$ cat src/rtl/lsu_bus_if_if.sv
// Memory-side bus of the load/store unit: single-outstanding request with
// a one-cycle acknowledge pulse returning read data.
interface lsu_bus_if_if;
    logic        bus_req;
    logic        bus_we;
    logic [31:0] bus_addr;
    logic [3:0]  bus_be;
    logic [31:0] bus_wdata;
    logic        bus_ack;
    logic [31:0] bus_rdata;

    modport master (
        output bus_req,
        output bus_we,
        output bus_addr,
        output bus_be,
        output bus_wdata,
        input  bus_ack,
        input  bus_rdata
    );

    modport slave (
        input  bus_req,
        input  bus_we,
        input  bus_addr,
        input  bus_be,
        input  bus_wdata,
        output bus_ack,
        output bus_rdata
    );
endinterface

$ cat src/rtl/lsu_bus_if.sv
// Load/store unit: turns datapath load/store strobes into one bus access,
// stalls the pipeline until it completes, and flags misalignment/illegal/timeout.
module lsu_bus_if #(
    parameter int unsigned TIMEOUT_CYCLES = 16
) (
    input  logic         clk,
    input  logic         reset,
    input  logic         mem_read,
    input  logic         mem_write,
    input  logic [2:0]   funct3,
    input  logic [31:0]  addr,
    input  logic [31:0]  wdata,
    output logic [31:0]  rdata,
    output logic         stall,
    output logic         fault,
    lsu_bus_if_if.master bus
);

    localparam int unsigned CNT_W = (TIMEOUT_CYCLES < 2) ? 1 : $clog2(TIMEOUT_CYCLES);
    localparam logic [CNT_W-1:0] CNT_LAST = CNT_W'(TIMEOUT_CYCLES - 1);

    typedef enum logic [1:0] {
        ST_IDLE,
        ST_BUS,
        ST_DONE
    } state_e;

    state_e             state_q, state_d;
    logic [CNT_W-1:0]   cnt_q, cnt_d;
    logic               req_q, req_d;
    logic               we_q, we_d;
    logic [31:0]        addr_q, addr_d;
    logic [3:0]         be_q, be_d;
    logic [31:0]        wd_q, wd_d;
    logic [1:0]         off_q, off_d;
    logic [2:0]         f3_q, f3_d;
    logic [31:0]        rdata_q, rdata_d;
    logic               fault_q, fault_d;

    logic               acc_req;
    logic               acc_write;
    logic               f3_ok;
    logic               aligned;
    logic               acc_legal;
    logic [3:0]         be_new;
    logic [31:0]        wd_new;
    logic [7:0]         ld_byte;
    logic [15:0]        ld_half;
    logic [31:0]        ld_ext;

    // Request decode: legality, lane enables and replicated store data.
    always_comb begin
        acc_req   = mem_read | mem_write;
        acc_write = mem_write;
        aligned   = 1'b1;
        be_new    = 4'hF;
        wd_new    = wdata;
        if (acc_write) begin
            f3_ok = (funct3[2] == 1'b0) && (funct3[1:0] != 2'b11);
        end else begin
            f3_ok = !((funct3 == 3'b011) || (funct3 == 3'b110) || (funct3 == 3'b111));
        end
        unique case (funct3[1:0])
            2'b00: begin
                aligned = 1'b1;
                be_new  = 4'b0001 << addr[1:0];
                wd_new  = {4{wdata[7:0]}};
            end
            2'b01: begin
                aligned = ~addr[0];
                be_new  = addr[1] ? 4'b1100 : 4'b0011;
                wd_new  = {2{wdata[15:0]}};
            end
            default: begin
                aligned = (addr[1:0] == 2'b00);
                be_new  = 4'hF;
                wd_new  = wdata;
            end
        endcase
        acc_legal = f3_ok & aligned;
    end

    // Load lane select uses the offset and size captured at request time.
    always_comb begin
        ld_byte = bus.bus_rdata[{off_q, 3'b000} +: 8];
        ld_half = off_q[1] ? bus.bus_rdata[31:16] : bus.bus_rdata[15:0];
        unique case (f3_q)
            3'b000:  ld_ext = {{24{ld_byte[7]}}, ld_byte};
            3'b100:  ld_ext = {24'h000000, ld_byte};
            3'b001:  ld_ext = {{16{ld_half[15]}}, ld_half};
            3'b101:  ld_ext = {16'h0000, ld_half};
            default: ld_ext = bus.bus_rdata;
        endcase
    end

    always_comb begin
        state_d = state_q;
        cnt_d   = cnt_q;
        req_d   = req_q;
        we_d    = we_q;
        addr_d  = addr_q;
        be_d    = be_q;
        wd_d    = wd_q;
        off_d   = off_q;
        f3_d    = f3_q;
        rdata_d = rdata_q;
        fault_d = 1'b0;
        unique case (state_q)
            ST_IDLE: begin
                if (acc_req) begin
                    if (acc_legal) begin
                        req_d   = 1'b1;
                        we_d    = acc_write;
                        addr_d  = {addr[31:2], 2'b00};
                        be_d    = be_new;
                        wd_d    = wd_new;
                        off_d   = addr[1:0];
                        f3_d    = funct3;
                        cnt_d   = '0;
                        state_d = ST_BUS;
                    end else begin
                        fault_d = 1'b1;
                        rdata_d = '0;
                        state_d = ST_DONE;
                    end
                end
            end
            ST_BUS: begin
                // An ack on the last allowed cycle takes priority over the timeout.
                if (bus.bus_ack) begin
                    req_d   = 1'b0;
                    rdata_d = we_q ? '0 : ld_ext;
                    state_d = ST_DONE;
                end else if (cnt_q == CNT_LAST) begin
                    req_d   = 1'b0;
                    fault_d = 1'b1;
                    rdata_d = '0;
                    state_d = ST_DONE;
                end else begin
                    cnt_d = cnt_q + 1'b1;
                end
            end
            ST_DONE: begin
                state_d = ST_IDLE;
            end
            default: begin
                state_d = ST_IDLE;
            end
        endcase
    end

    always_ff @(posedge clk) begin
        if (reset) begin
            state_q <= ST_IDLE;
            cnt_q   <= '0;
            req_q   <= 1'b0;
            we_q    <= 1'b0;
            addr_q  <= '0;
            be_q    <= '0;
            wd_q    <= '0;
            off_q   <= '0;
            f3_q    <= '0;
            rdata_q <= '0;
            fault_q <= 1'b0;
        end else begin
            state_q <= state_d;
            cnt_q   <= cnt_d;
            req_q   <= req_d;
            we_q    <= we_d;
            addr_q  <= addr_d;
            be_q    <= be_d;
            wd_q    <= wd_d;
            off_q   <= off_d;
            f3_q    <= f3_d;
            rdata_q <= rdata_d;
            fault_q <= fault_d;
        end
    end

    assign stall         = ~reset & (((state_q == ST_IDLE) & acc_req) | (state_q == ST_BUS));
    assign rdata         = rdata_q;
    assign fault         = fault_q;
    assign bus.bus_req   = req_q;
    assign bus.bus_we    = we_q;
    assign bus.bus_addr  = addr_q;
    assign bus.bus_be    = be_q;
    assign bus.bus_wdata = wd_q;

endmodule
$ cat src/flat_wrapper.sv
// flat-port wrapper written by rule: the top's interface ports become plain ports
module lsu_bus_if_flat 
#(
    parameter int unsigned TIMEOUT_CYCLES = 16
)
  (clk, reset, mem_read, mem_write, funct3, addr, wdata, rdata, stall, fault, bus_bus_req, bus_bus_we, bus_bus_addr, bus_bus_be, bus_bus_wdata, bus_bus_ack, bus_bus_rdata);
  lsu_bus_if_if bus_i ();
  input  logic clk;
  input  logic reset;
  input  logic mem_read;
  input  logic mem_write;
  input  logic [2:0] funct3;
  input  logic [31:0] addr;
  input  logic [31:0] wdata;
  output logic [31:0] rdata;
  output logic stall;
  output logic fault;
  output wire logic [$bits(bus_i.bus_req)-1:0] bus_bus_req;
  output wire logic [$bits(bus_i.bus_we)-1:0] bus_bus_we;
  output wire logic [$bits(bus_i.bus_addr)-1:0] bus_bus_addr;
  output wire logic [$bits(bus_i.bus_be)-1:0] bus_bus_be;
  output wire logic [$bits(bus_i.bus_wdata)-1:0] bus_bus_wdata;
  input wire logic [$bits(bus_i.bus_ack)-1:0] bus_bus_ack;
  input wire logic [$bits(bus_i.bus_rdata)-1:0] bus_bus_rdata;
  assign bus_bus_req = bus_i.bus_req;
  assign bus_bus_we = bus_i.bus_we;
  assign bus_bus_addr = bus_i.bus_addr;
  assign bus_bus_be = bus_i.bus_be;
  assign bus_bus_wdata = bus_i.bus_wdata;
  assign bus_i.bus_ack = bus_bus_ack;
  assign bus_i.bus_rdata = bus_bus_rdata;
  lsu_bus_if #(.TIMEOUT_CYCLES(TIMEOUT_CYCLES)) u_core (.clk(clk), .reset(reset), .mem_read(mem_read), .mem_write(mem_write), .funct3(funct3), .addr(addr), .wdata(wdata), .rdata(rdata), .stall(stall), .fault(fault), .bus(bus_i));
endmodule
$ cat config.mk
export PLATFORM = ihp-sg13g2
export DESIGN_NAME = lsu_bus_if_flat
export DESIGN_NICKNAME = d
export VERILOG_FILES = /design/src/rtl/lsu_bus_if_if.sv /design/src/rtl/lsu_bus_if.sv /design/src/flat_wrapper.sv
export SDC_FILE = /design/constraint.sdc
export NUM_CORES = 1
export LEC_CHECK = 0
export ABC_AREA = 0
export BUFFER_PORTS_ARGS = -buffer_cell sg13g2_buf_1
export CAP_MARGIN = 25
export CORE_ASPECT_RATIO = 1.75
export CORE_MARGIN = 17
export CORE_UTILIZATION = 56
export DETAILED_ROUTE_END_ITERATION = 10
export GPL_TIMING_DRIVEN = 0
export HOLD_SLACK_MARGIN = 0.12
export PLACE_DENSITY = 0.88
export RECOVER_POWER = 25
export SYNTH_ARGS = -nofsm -noshare
export SYNTH_HDL_FRONTEND = slang
export SYNTH_SLANG_ARGS = --single-unit
$ cat constraint.sdc
create_clock -name clk -period 2.5 [get_ports clk]
set_clock_uncertainty 0.05 [all_clocks]
set_input_delay 0.25 -clock clk [delete_from_list [all_inputs] [get_ports clk]]
set_output_delay 0.25 -clock clk [all_outputs]
set_load 0.1 [all_outputs]
Word level (Yosys, flattened, before mapping)
Index checks and enable logic that the tools add are counted. Widths: inputs -> output; s select.

$add $sub $neg: 1. Eq/ne operators: 16. Shift operators: 2. Mux-type cells: 33. Bitwise logic cells: 8. Reductions and logical operators: 14.

Operators with widths (count): $mux 32 (5); $pmux 32 s2 (2); $pmux 32 s4 (1); $shiftx 32x6->8 (1); $mux 4 (5); $mux 16 (1); $pmux 4 s2 (2); $eq 3x3->1 const B (4); $mux 1 (9); $mux 2 (4); $ne 2x2->1 const B (4); $reduce_and 4->1 (2); $logic_not 2->1 (3); $pmux 1 s2 (3); $reduce_and 5->1 (1); $add 4x1->4 const B (1); $eq 2x1->1 const B (2); $eq 4x4->1 const B (1); $ne 2x1->1 const B (2); $pmux 2 s2 (1); $shl 1x2->4 const A (1); $and 1x1->1 (3); $eq 3x1->1 const B (1); $eq 3x2->1 const B (1); other kinds (10) (14).

Register bits: 112. Input port bits: 104. Output and inout port bits: 104. Word-level logic and storage cells: 85.

Longest topological paths before layout
Gate-level depths: netlist (run 1).

Depth after elaboration: 9. Gate-level depth with buffers: 10. Depth with buffers taken out: 5.

Least setup slack after synthesis (run 1)
No wires, ideal clock.

Path kind: input-to-output. Start point: in reset. End point: out stall. Arrival time: 1.135 ns. Required time: 2.200 ns. Slack: 1.065 ns. Stages: 4. Buffers on the path: 2. Cell sequence: buf_4 -> or2_1 -> buf_2 -> a21oi_1.

Longest elaborated chain between the ends: 2.

Ends and longest elaborated chain: from (decl) (RTL line flat_wrapper.sv:9) `input logic reset;`; $not 1->1 (RTL line lsu_bus_if.sv:180) `assign stall = ~reset & (((state_q == ST_IDLE) & acc_req) | (state_q == ST_BUS));`; $and 1x1->1 (RTL line lsu_bus_if.sv:180); to (decl) (RTL line flat_wrapper.sv:16) `output logic stall;`.

No other way between the ends.

Final worst setup path (run 1)
Start point: in addr[0]. End point: reg u_core.addr_q[28], in the netlist u_core.bus.bus_addr[28].

Longest elaborated chain between the ends: 4. Elaborated cells between the ends (all ways): 5. Classes of those cells: mux (1); bitwise (2); reduce/logical (2).

Ends and longest elaborated chain: from (decl) (RTL line flat_wrapper.sv:13) `input logic [31:0] addr;`; $logic_not 2->1 / $not 1->1 (equally long branches) (RTL line lsu_bus_if.sv:75, lsu_bus_if.sv:70); $pmux 1 s2 * (RTL line lsu_bus_if.sv:63) `unique case (funct3[1:0])`; $and 1x1->1 * (RTL line lsu_bus_if.sv:80) `acc_legal = f3_ok & aligned;`; $reduce_and 3->1 (no source line) *; to (signal assigned) (RTL line lsu_bus_if.sv:170) `addr_q <= addr_d;`; to (decl) (RTL line lsu_bus_if.sv:32) `logic [31:0] addr_q, addr_d;`.

Mark *: on every way between the ends. The rest lies on a longest branch, timed or not. A chain may end at the register's enable or synchronous reset.

==> results of run 1 <==
-- worst max-delay path, cell delays in order --
cell and delay, ps:
sg13g2_dlygate4sd3_1 390, sg13g2_buf_1 150, sg13g2_a221oi_1 220, sg13g2_or2_1 150
sg13g2_buf_8 80, sg13g2_and2_1 90, sg13g2_buf_4 110, sg13g2_buf_16 80
sg13g2_buf_1 220, sg13g2_buf_8 150, sg13g2_buf_1 190, sg13g2_nand2_1 140
sg13g2_a21oi_1 120
-- layout make-up --
cell class | instances | area [um^2]
inverter | 17 | 92.5
sequential | 112 | 5490
buffer | 59 | 662
multi-input combinational | 469 | 4200
fill | 764 | 3780
tie | 114 | 827
timing repair buffer | 290 | 2530
clock buffer | 17 | 749
-- Yosys cell counts (all sizes together) --
cell / instances / area share (%)
nor2: 47 / 3.2
buf: 59 / 6.7
nand4: 2 / 0.21
inv: 17 / 0.88
dfrbpq: 112 / 52
and2: 11 / 0.95
nand3: 24 / 2.1
mux4: 1 / 0.36
nor3: 31 / 2.8
nand2b: 4 / 0.35
a22oi: 9 / 0.93
a221oi: 11 / 1.5
or4: 1 / 0.14
nor4: 3 / 0.52
mux2: 18 / 3.1
a21oi: 75 / 6.5
nor2b: 3 / 0.26
nand3b: 1 / 0.12
o21ai: 37 / 3.2
or3: 9 / 1.1
tielo: 1 / 0.069
nand2: 179 / 12
a21o: 1 / 0.12
tiehi: 1 / 0.069
or2: 2 / 0.17
-- layer usage --
metal,global-route usage [%],routed length (um)
Metal5,0,0
Metal2,40.6,15600
Metal4,2.51,3510
Metal3,16.9,11200
-- state kept, by name (all words and copies together) (netlist names), 2 cells and up --
name	count
u_core.bus.bus_wdata	32
u_core.f3_q	3
u_core.rdata	32
u_core.bus.bus_addr	30
u_core.cnt_q	4
u_core.off_q	2
u_core.state_q	2
u_core.bus.bus_be	4
-- cells in the final DEF (no fill, tap or decap), types with 11 or more instances in the layout --
cell type,netlist,routed
sg13g2_a21oi_1,75,75
sg13g2_a221oi_1,11,11
sg13g2_and2_1,11,11
sg13g2_buf_1,27,271
sg13g2_buf_16,2,17
sg13g2_buf_2,14,14
sg13g2_dfrbpq_1,112,112
sg13g2_dlygate4sd3_1,0,47
sg13g2_inv_1,17,17
sg13g2_mux2_1,18,18
sg13g2_nand2_1,179,179
sg13g2_nand3_1,24,24
sg13g2_nor2_1,47,47
sg13g2_nor3_1,29,29
sg13g2_o21ai_1,37,37
sg13g2_tiehi,1,112
-- path summary, 6_finish.rpt --
check / from / endpoint / slack [ps] / cells past startpoint
worst max-delay path: addr[0] / u_core.bus.bus_addr[28] / 280 / 13
worst min-delay path: bus_bus_rdata[27] / u_core.rdata[27] / 130 / 3
worst max register to register: u_core.state_q[0] / u_core.bus.bus_addr[28] / 700 / 10
worst min register to register: u_core.rdata[6] / u_core.rdata[6] / 230 / 2
-- report_power, final --
group,switching (mW),total (mW),internal [mW]
combinational,0.594,0.820,0.226
clock,0.500,1.46,0.958
sequential,0.0302,2.58,2.55
-- cells by family after synthesis --
kind of cell / after synthesis
other: 2
flip-flops: 112
buffers and inverters: 76
multiplexers: 19
AO/OA/AOI/OAI: 133
AND/OR/NAND/NOR: 317
-- repair_timing --
item | in CTS | in global routing
setup buffers | 0 | 0
hold buffers | 46 | 1
gates resized for setup | 0 | 0
endpoints found under the hold margin | 46 | 1
-- metrics by stage --
| stage | utilization, % | cell area [um^2] |
|---|---|---|
| floorplan | - | 11300 |
| global placement | 69.7 | 12800 |
| detailed placement | 71.3 | 13100 |
| CTS | 79.5 | 14600 |
| global route | 79.4 | 14600 |
| finish | 79.4 | 14600 |
==> metrics list, run 1 <==
* Static Leak: 337 nW
- The run finished, with violations left.
- Highest achievable clock rate: 450 MHz
* Detailed Place HPWL: 22600 um
* Gr usage total: 14.0%
- The first global-routing pass estimated 44500 um of wire.
- The synthesized netlist devotes 12.3% of its cell area to compound gates.
- For this run, the number of Yosys warnings is 1.
- From left edge to right edge, the die measures 138 um.
* Violations in the final reports: max-fanout violations
- The max-fanout violation count was 1.
- Avg Synthesized Cell Area: 15.9 um^2
* Worst-Skew Late Latency: 300 ps
* Worst-case hold slack: 132 ps
- Mean number of vias per cell: 5.85
* Portion of netlist area occupied by mux cells: 3.47%
- By area, the combinational part of the netlist is dominated by simple AND/OR/NAND/NOR gates.
* Number of distinct library cell variants in the gate-level netlist after synthesis: 31
* Maximum vdd ir drop: 4180 uV
- Of the total synthesized cell area, the portion taken by XOR and XNOR cells is 0%.
- Across all setup checks in the final design, the least slack found is 278 ps.
* Full die area: 29600 um^2
- Gate count of the mapped netlist: 659
- Dividing the detail-routed wire length by the instance count gives 28.1 um.
- For this floorplan the total number of well-tap instances is 0.
- Starting utilization of the core area: 57.3%
- The tree is rooted in a sg13g2_buf_8.
- The number of antenna violations at the first check in global routing is 0.
* TritonCTS clock tree: built
* Aggregate routed wire length: 30300 um
- The final hold violation count came to 0.
- Routability-driven placement finished with a final weighted congestion of 0.582.
- Iteration-0 DRC Markers: 515
* Number of storage elements in the synthesis netlist: 112
- Compared with the post-synthesis result, the final layout area differs by 38.6%.
* Pre-CTS worst setup slack: 500 ps
* Core area: 18300 um^2
- The first TritonRoute pass finished after 5 iterations.
* Number of global-route vias before repair: 5908
- Total congestion overflow after global routing: 0
* Number of H-tree levels: 4
- Data arrives at the worst endpoint at 2330 ps.
* Sinks on Clock Net: 112
- The final layout contains 1184 nets.
- In this run, CTS created clock tree buffers numbering 17.
- DP Cell Count: 1013
* Critical path required time: 2610 ps
- Final antenna diode count: 0
* Final cycle utilization of the critical path: 88.9%
* Die height: 215 um
- Cell area after synthesis: 10500 um^2
- Setup repair after global routing left no endpoint under its margin.
* Setup violations, final: 0
- Share of cells above drive strength 1: 4.82%
- The finished layout holds 1078 standard cells, fillers aside.
- The synthesized netlist devotes 24.3% of its cell area to simple gates.
* Minimum clock period after layout: 2220 ps
* Max-cap check violation count: 0
- For this run, the register share of the synthesized area comes to 52.3%.
- Port buffering added 203 buffers.
* Vias: 6302
* Sum of internal, switching and leakage power: 4.86 mW
- At the pin with the least slew margin, the transition time is 456 ps.
* Remaining design rule violation count: 0
- 208 I/O pins were placed.
- Startpoint types: input pin
- The clock passes through at most 2 buffers.
- Count of antenna-violating nets left after detailed routing: 0
* Pin count of the biggest net entering global routing: 17
* Max-slew violation total from the final report: 0
- Summed over all failing endpoints, the final setup total negative slack is 0 ps.
* Endpoint type of the worst setup path: register
- Kind of critical path: input pin to register
- The tightest min-delay check is of the input pin to register type.
- Number of standard-cell rows in the floorplan: 47
- Critical-path maximum fanout: 8
- Clock transition at the registers of the reported paths: 30 ps
* Ratio of total power to cell area: 334 nW/um^2
* Slew Limit Headroom: 81.8%
No activity file was read; power rests on OpenSTA's default activity.
==> run 2: changes to the inputs <==
Settings changed: BUFFER_PORTS_ARGS -buffer_cell sg13g2_buf_1 to -buffer_cell sg13g2_buf_2, CORE_MARGIN 17 to not set, CTS_CLUSTER_SIZE set to 4.
==> metrics list, run 2 (synthesis results as in run 1) <==
- The run finished, with violations left.
- Violations in the final reports: max-fanout violations
- The worst register-to-register path ends at u_core.bus.bus_wdata[31].
- Once detail routing completed, the nets flagged for antenna violations numbered 0.
- Clock Root Buffer: sg13g2_buf_8
* Count of TritonRoute iterations in the first routing pass: 5
- Gr usage total: 14.7%
- The worst register-to-register path has a depth of 10.
- Max-cap check violation count: 0
* Critical path required time: 2620 ps
- The internal portion of the total power is 3.77 mW.
* Aggregate routed wire length: 32700 um
- Static Leak: 325 nW
* Hold Startpoint: bus_bus_rdata[3]
* Routed wire length on Metal3: 11800 um
* Buffers on Ports: 203
* Hold Path Class: input pin to register
- The H-tree generated during clock tree synthesis spans 4 levels.
* Maximum vdd ir drop: 5970 uV
* Number of placed I/O pins: 208
- Setup violations, final: 0
- Sequential cells burn 52.5% of the power.
- TritonCTS built the clock tree.
- In the finished design, the share of the clock period the worst path needs comes to 88.5%.
- The finished cells cover 15100 um^2.
* Clock power frac: 29.8%
* RD Place Congestion: 0.581
- The area growth from synthesis to layout is 43.6%.
- Ratio of total power to cell area: 326 nW/um^2
- Kind of critical path: input pin to register
- Final hold violations: 0
* Remaining design rule violation count: 0
* Final total negative setup slack: 0 ps
- STA classifies the critical path endpoint as a register.
- Leaving out fill and tap cells, the most frequent cell in the layout is sg13g2_nand2_1.
- Setup repair after global routing left no endpoint under its margin.
* Clock transition at the registers of the reported paths: 30 ps
- Core area: 18300 um^2
* Hold Path Depth: 3
- Horizontal die dimension: 139 um
- Number of global-route vias before repair: 6149
- Detailed Place HPWL: 23100 um
* Max Buffers Root-to-Sink: 2
* Number of antenna violations at the first check in global routing: 0
- Switching portion of total power: 23.3%
* Wire length of the first global-routing pass: 47900 um
* Mean number of vias per cell: 5.98
* Worst-Skew Late Latency: 300 ps
- Highest-count cells in the layout ignoring fill and taps: 179 x sg13g2_nand2_1, 164 x sg13g2_buf_2, 120 x sg13g2_buf_1
- Timing would allow up to 452 MHz.
- Number of standard-cell rows in the floorplan: 47
- Max-fanout violation count: 1
- Routed signal wires occupy layers up through Metal5.
- Data on the critical path arrives at its endpoint at 2330 ps.
* Total congestion overflow after global routing: 0
- Startpoint types: input pin
- Reg-to-reg critical path startpoint: u_core.state_q[0]
- The path with the worst hold slack has its endpoint at u_core.rdata[3].
* Gate power share: 17.7%
- For the pin with the worst max-slew slack, the measured transition is 459 ps.
- Full die area: 29900 um^2
- In the final layout, the share of cells above drive strength 1 is 18.6%.
- Across all layers, the routed design uses 6523 vias.
- Once placement finished, the instance area stood at 13400 um^2.
- # nets final: 1197
- Iteration-0 DRC Markers: 630
- Number of buffers created by CTS: 17
* Critical-path maximum fanout: 8
- Critical path launch point: addr[0]
- The worst register-to-register path has a setup slack of 660 ps.
- Once the floorplan was initialized, standard cells occupied 57.3% of the core.
- After detailed routing, the wire length on Metal2 is 17000 um.
- Pin count of the biggest net entering global routing: 17
- Buffers added to address setup during post-CTS repair amount to 0.
* Slew Limit Headroom: 81.7%
- From bottom edge to top edge, the die measures 216 um.
- Minimum clock period after layout: 2210 ps
- Routed WL per cell: 29.9 um
- Switching power: 1.15 mW
- For this floorplan the total number of well-tap instances is 0.
* Routed wire length on Metal4: 3880 um
* Max-slew violation total from the final report: 0
* Sinks on Clock Net: 112
- Final antenna diode count: 0
-- run 2: timing repair --
item                                   4_1_cts  5_1_grt
gates resized for setup                      0        0
hold buffers                                57        3
endpoints found under the hold margin       57        3
-- run 2: layer usage --
layer   GRT usage, %  vias to the layer above
Metal2          42.2                     3005
Metal1             -                     3054
Metal4          1.85                        2
Metal3          18.0                      462
Metal5             0                        -
-- run 2: power by group through the flow --
stage / logic [mW] / clock network [mW] / registers [mW]
2_1_floorplan: 0.270 / 0 / 2.88
3_3_place_gp: 0.756 / 0 / 2.60
3_5_place_dp: 0.792 / 0 / 2.60
4_1_cts: 0.850 / 1.47 / 2.58
5_1_grt: 0.919 / 1.54 / 2.59
6_report: 0.872 / 1.47 / 2.58
-- run 2: area by class of cell --
| class | count | area, um^2 |
|---|---|---|
| Buffer | 59 | 700 |
| Timing Repair Buffer | 303 | 3020 |
| Fill cell | 708 | 3260 |
| Multi-Input combinational cell | 469 | 4200 |
| Sequential cell | 112 | 5490 |
| Tie cell | 114 | 827 |
| Inverter | 17 | 92.5 |
| Clock buffer | 17 | 749 |
-- run 2: worst max-delay path by stage --
stage	end	slack [ps]	depth (start not counted)
after floorplan	stall	1060	4
after global placement	u_core.bus.bus_wdata[31]	1030	10
after detailed placement	u_core.bus.bus_wdata[31]	480	12
after CTS	u_core.bus.bus_wdata[31]	350	13
after global routing	u_core.bus.bus_addr[11]	180	13
final	u_core.bus.bus_wdata[31]	290	13
-- run 2: stage by stage --
stage	std cells	utilization, %	worst slack (ps)	power, mW	hold WS [ps]
2_1_floorplan	771	-	1060	3.15	247
5_1_grt	1091	82.2	180	5.05	122
3_5_place_dp	1013	73.3	477	3.39	226
4_1_cts	1087	82.4	350	4.90	122
6_report	1091	82.2	286	4.92	137
3_3_place_gp	974	71.7	1030	3.35	222
-- run 2: critical path, stage by stage --
cell and delay [ps]:
sg13g2_dlygate4sd3_1 450, sg13g2_buf_16 110, sg13g2_a221oi_1 190, sg13g2_or2_1 150, sg13g2_buf_8 80, sg13g2_and2_1 90, sg13g2_buf_4 110, sg13g2_buf_16 80
sg13g2_buf_1 250, sg13g2_buf_8 150, sg13g2_buf_1 180, sg13g2_nand2_1 150, sg13g2_a21oi_1 90
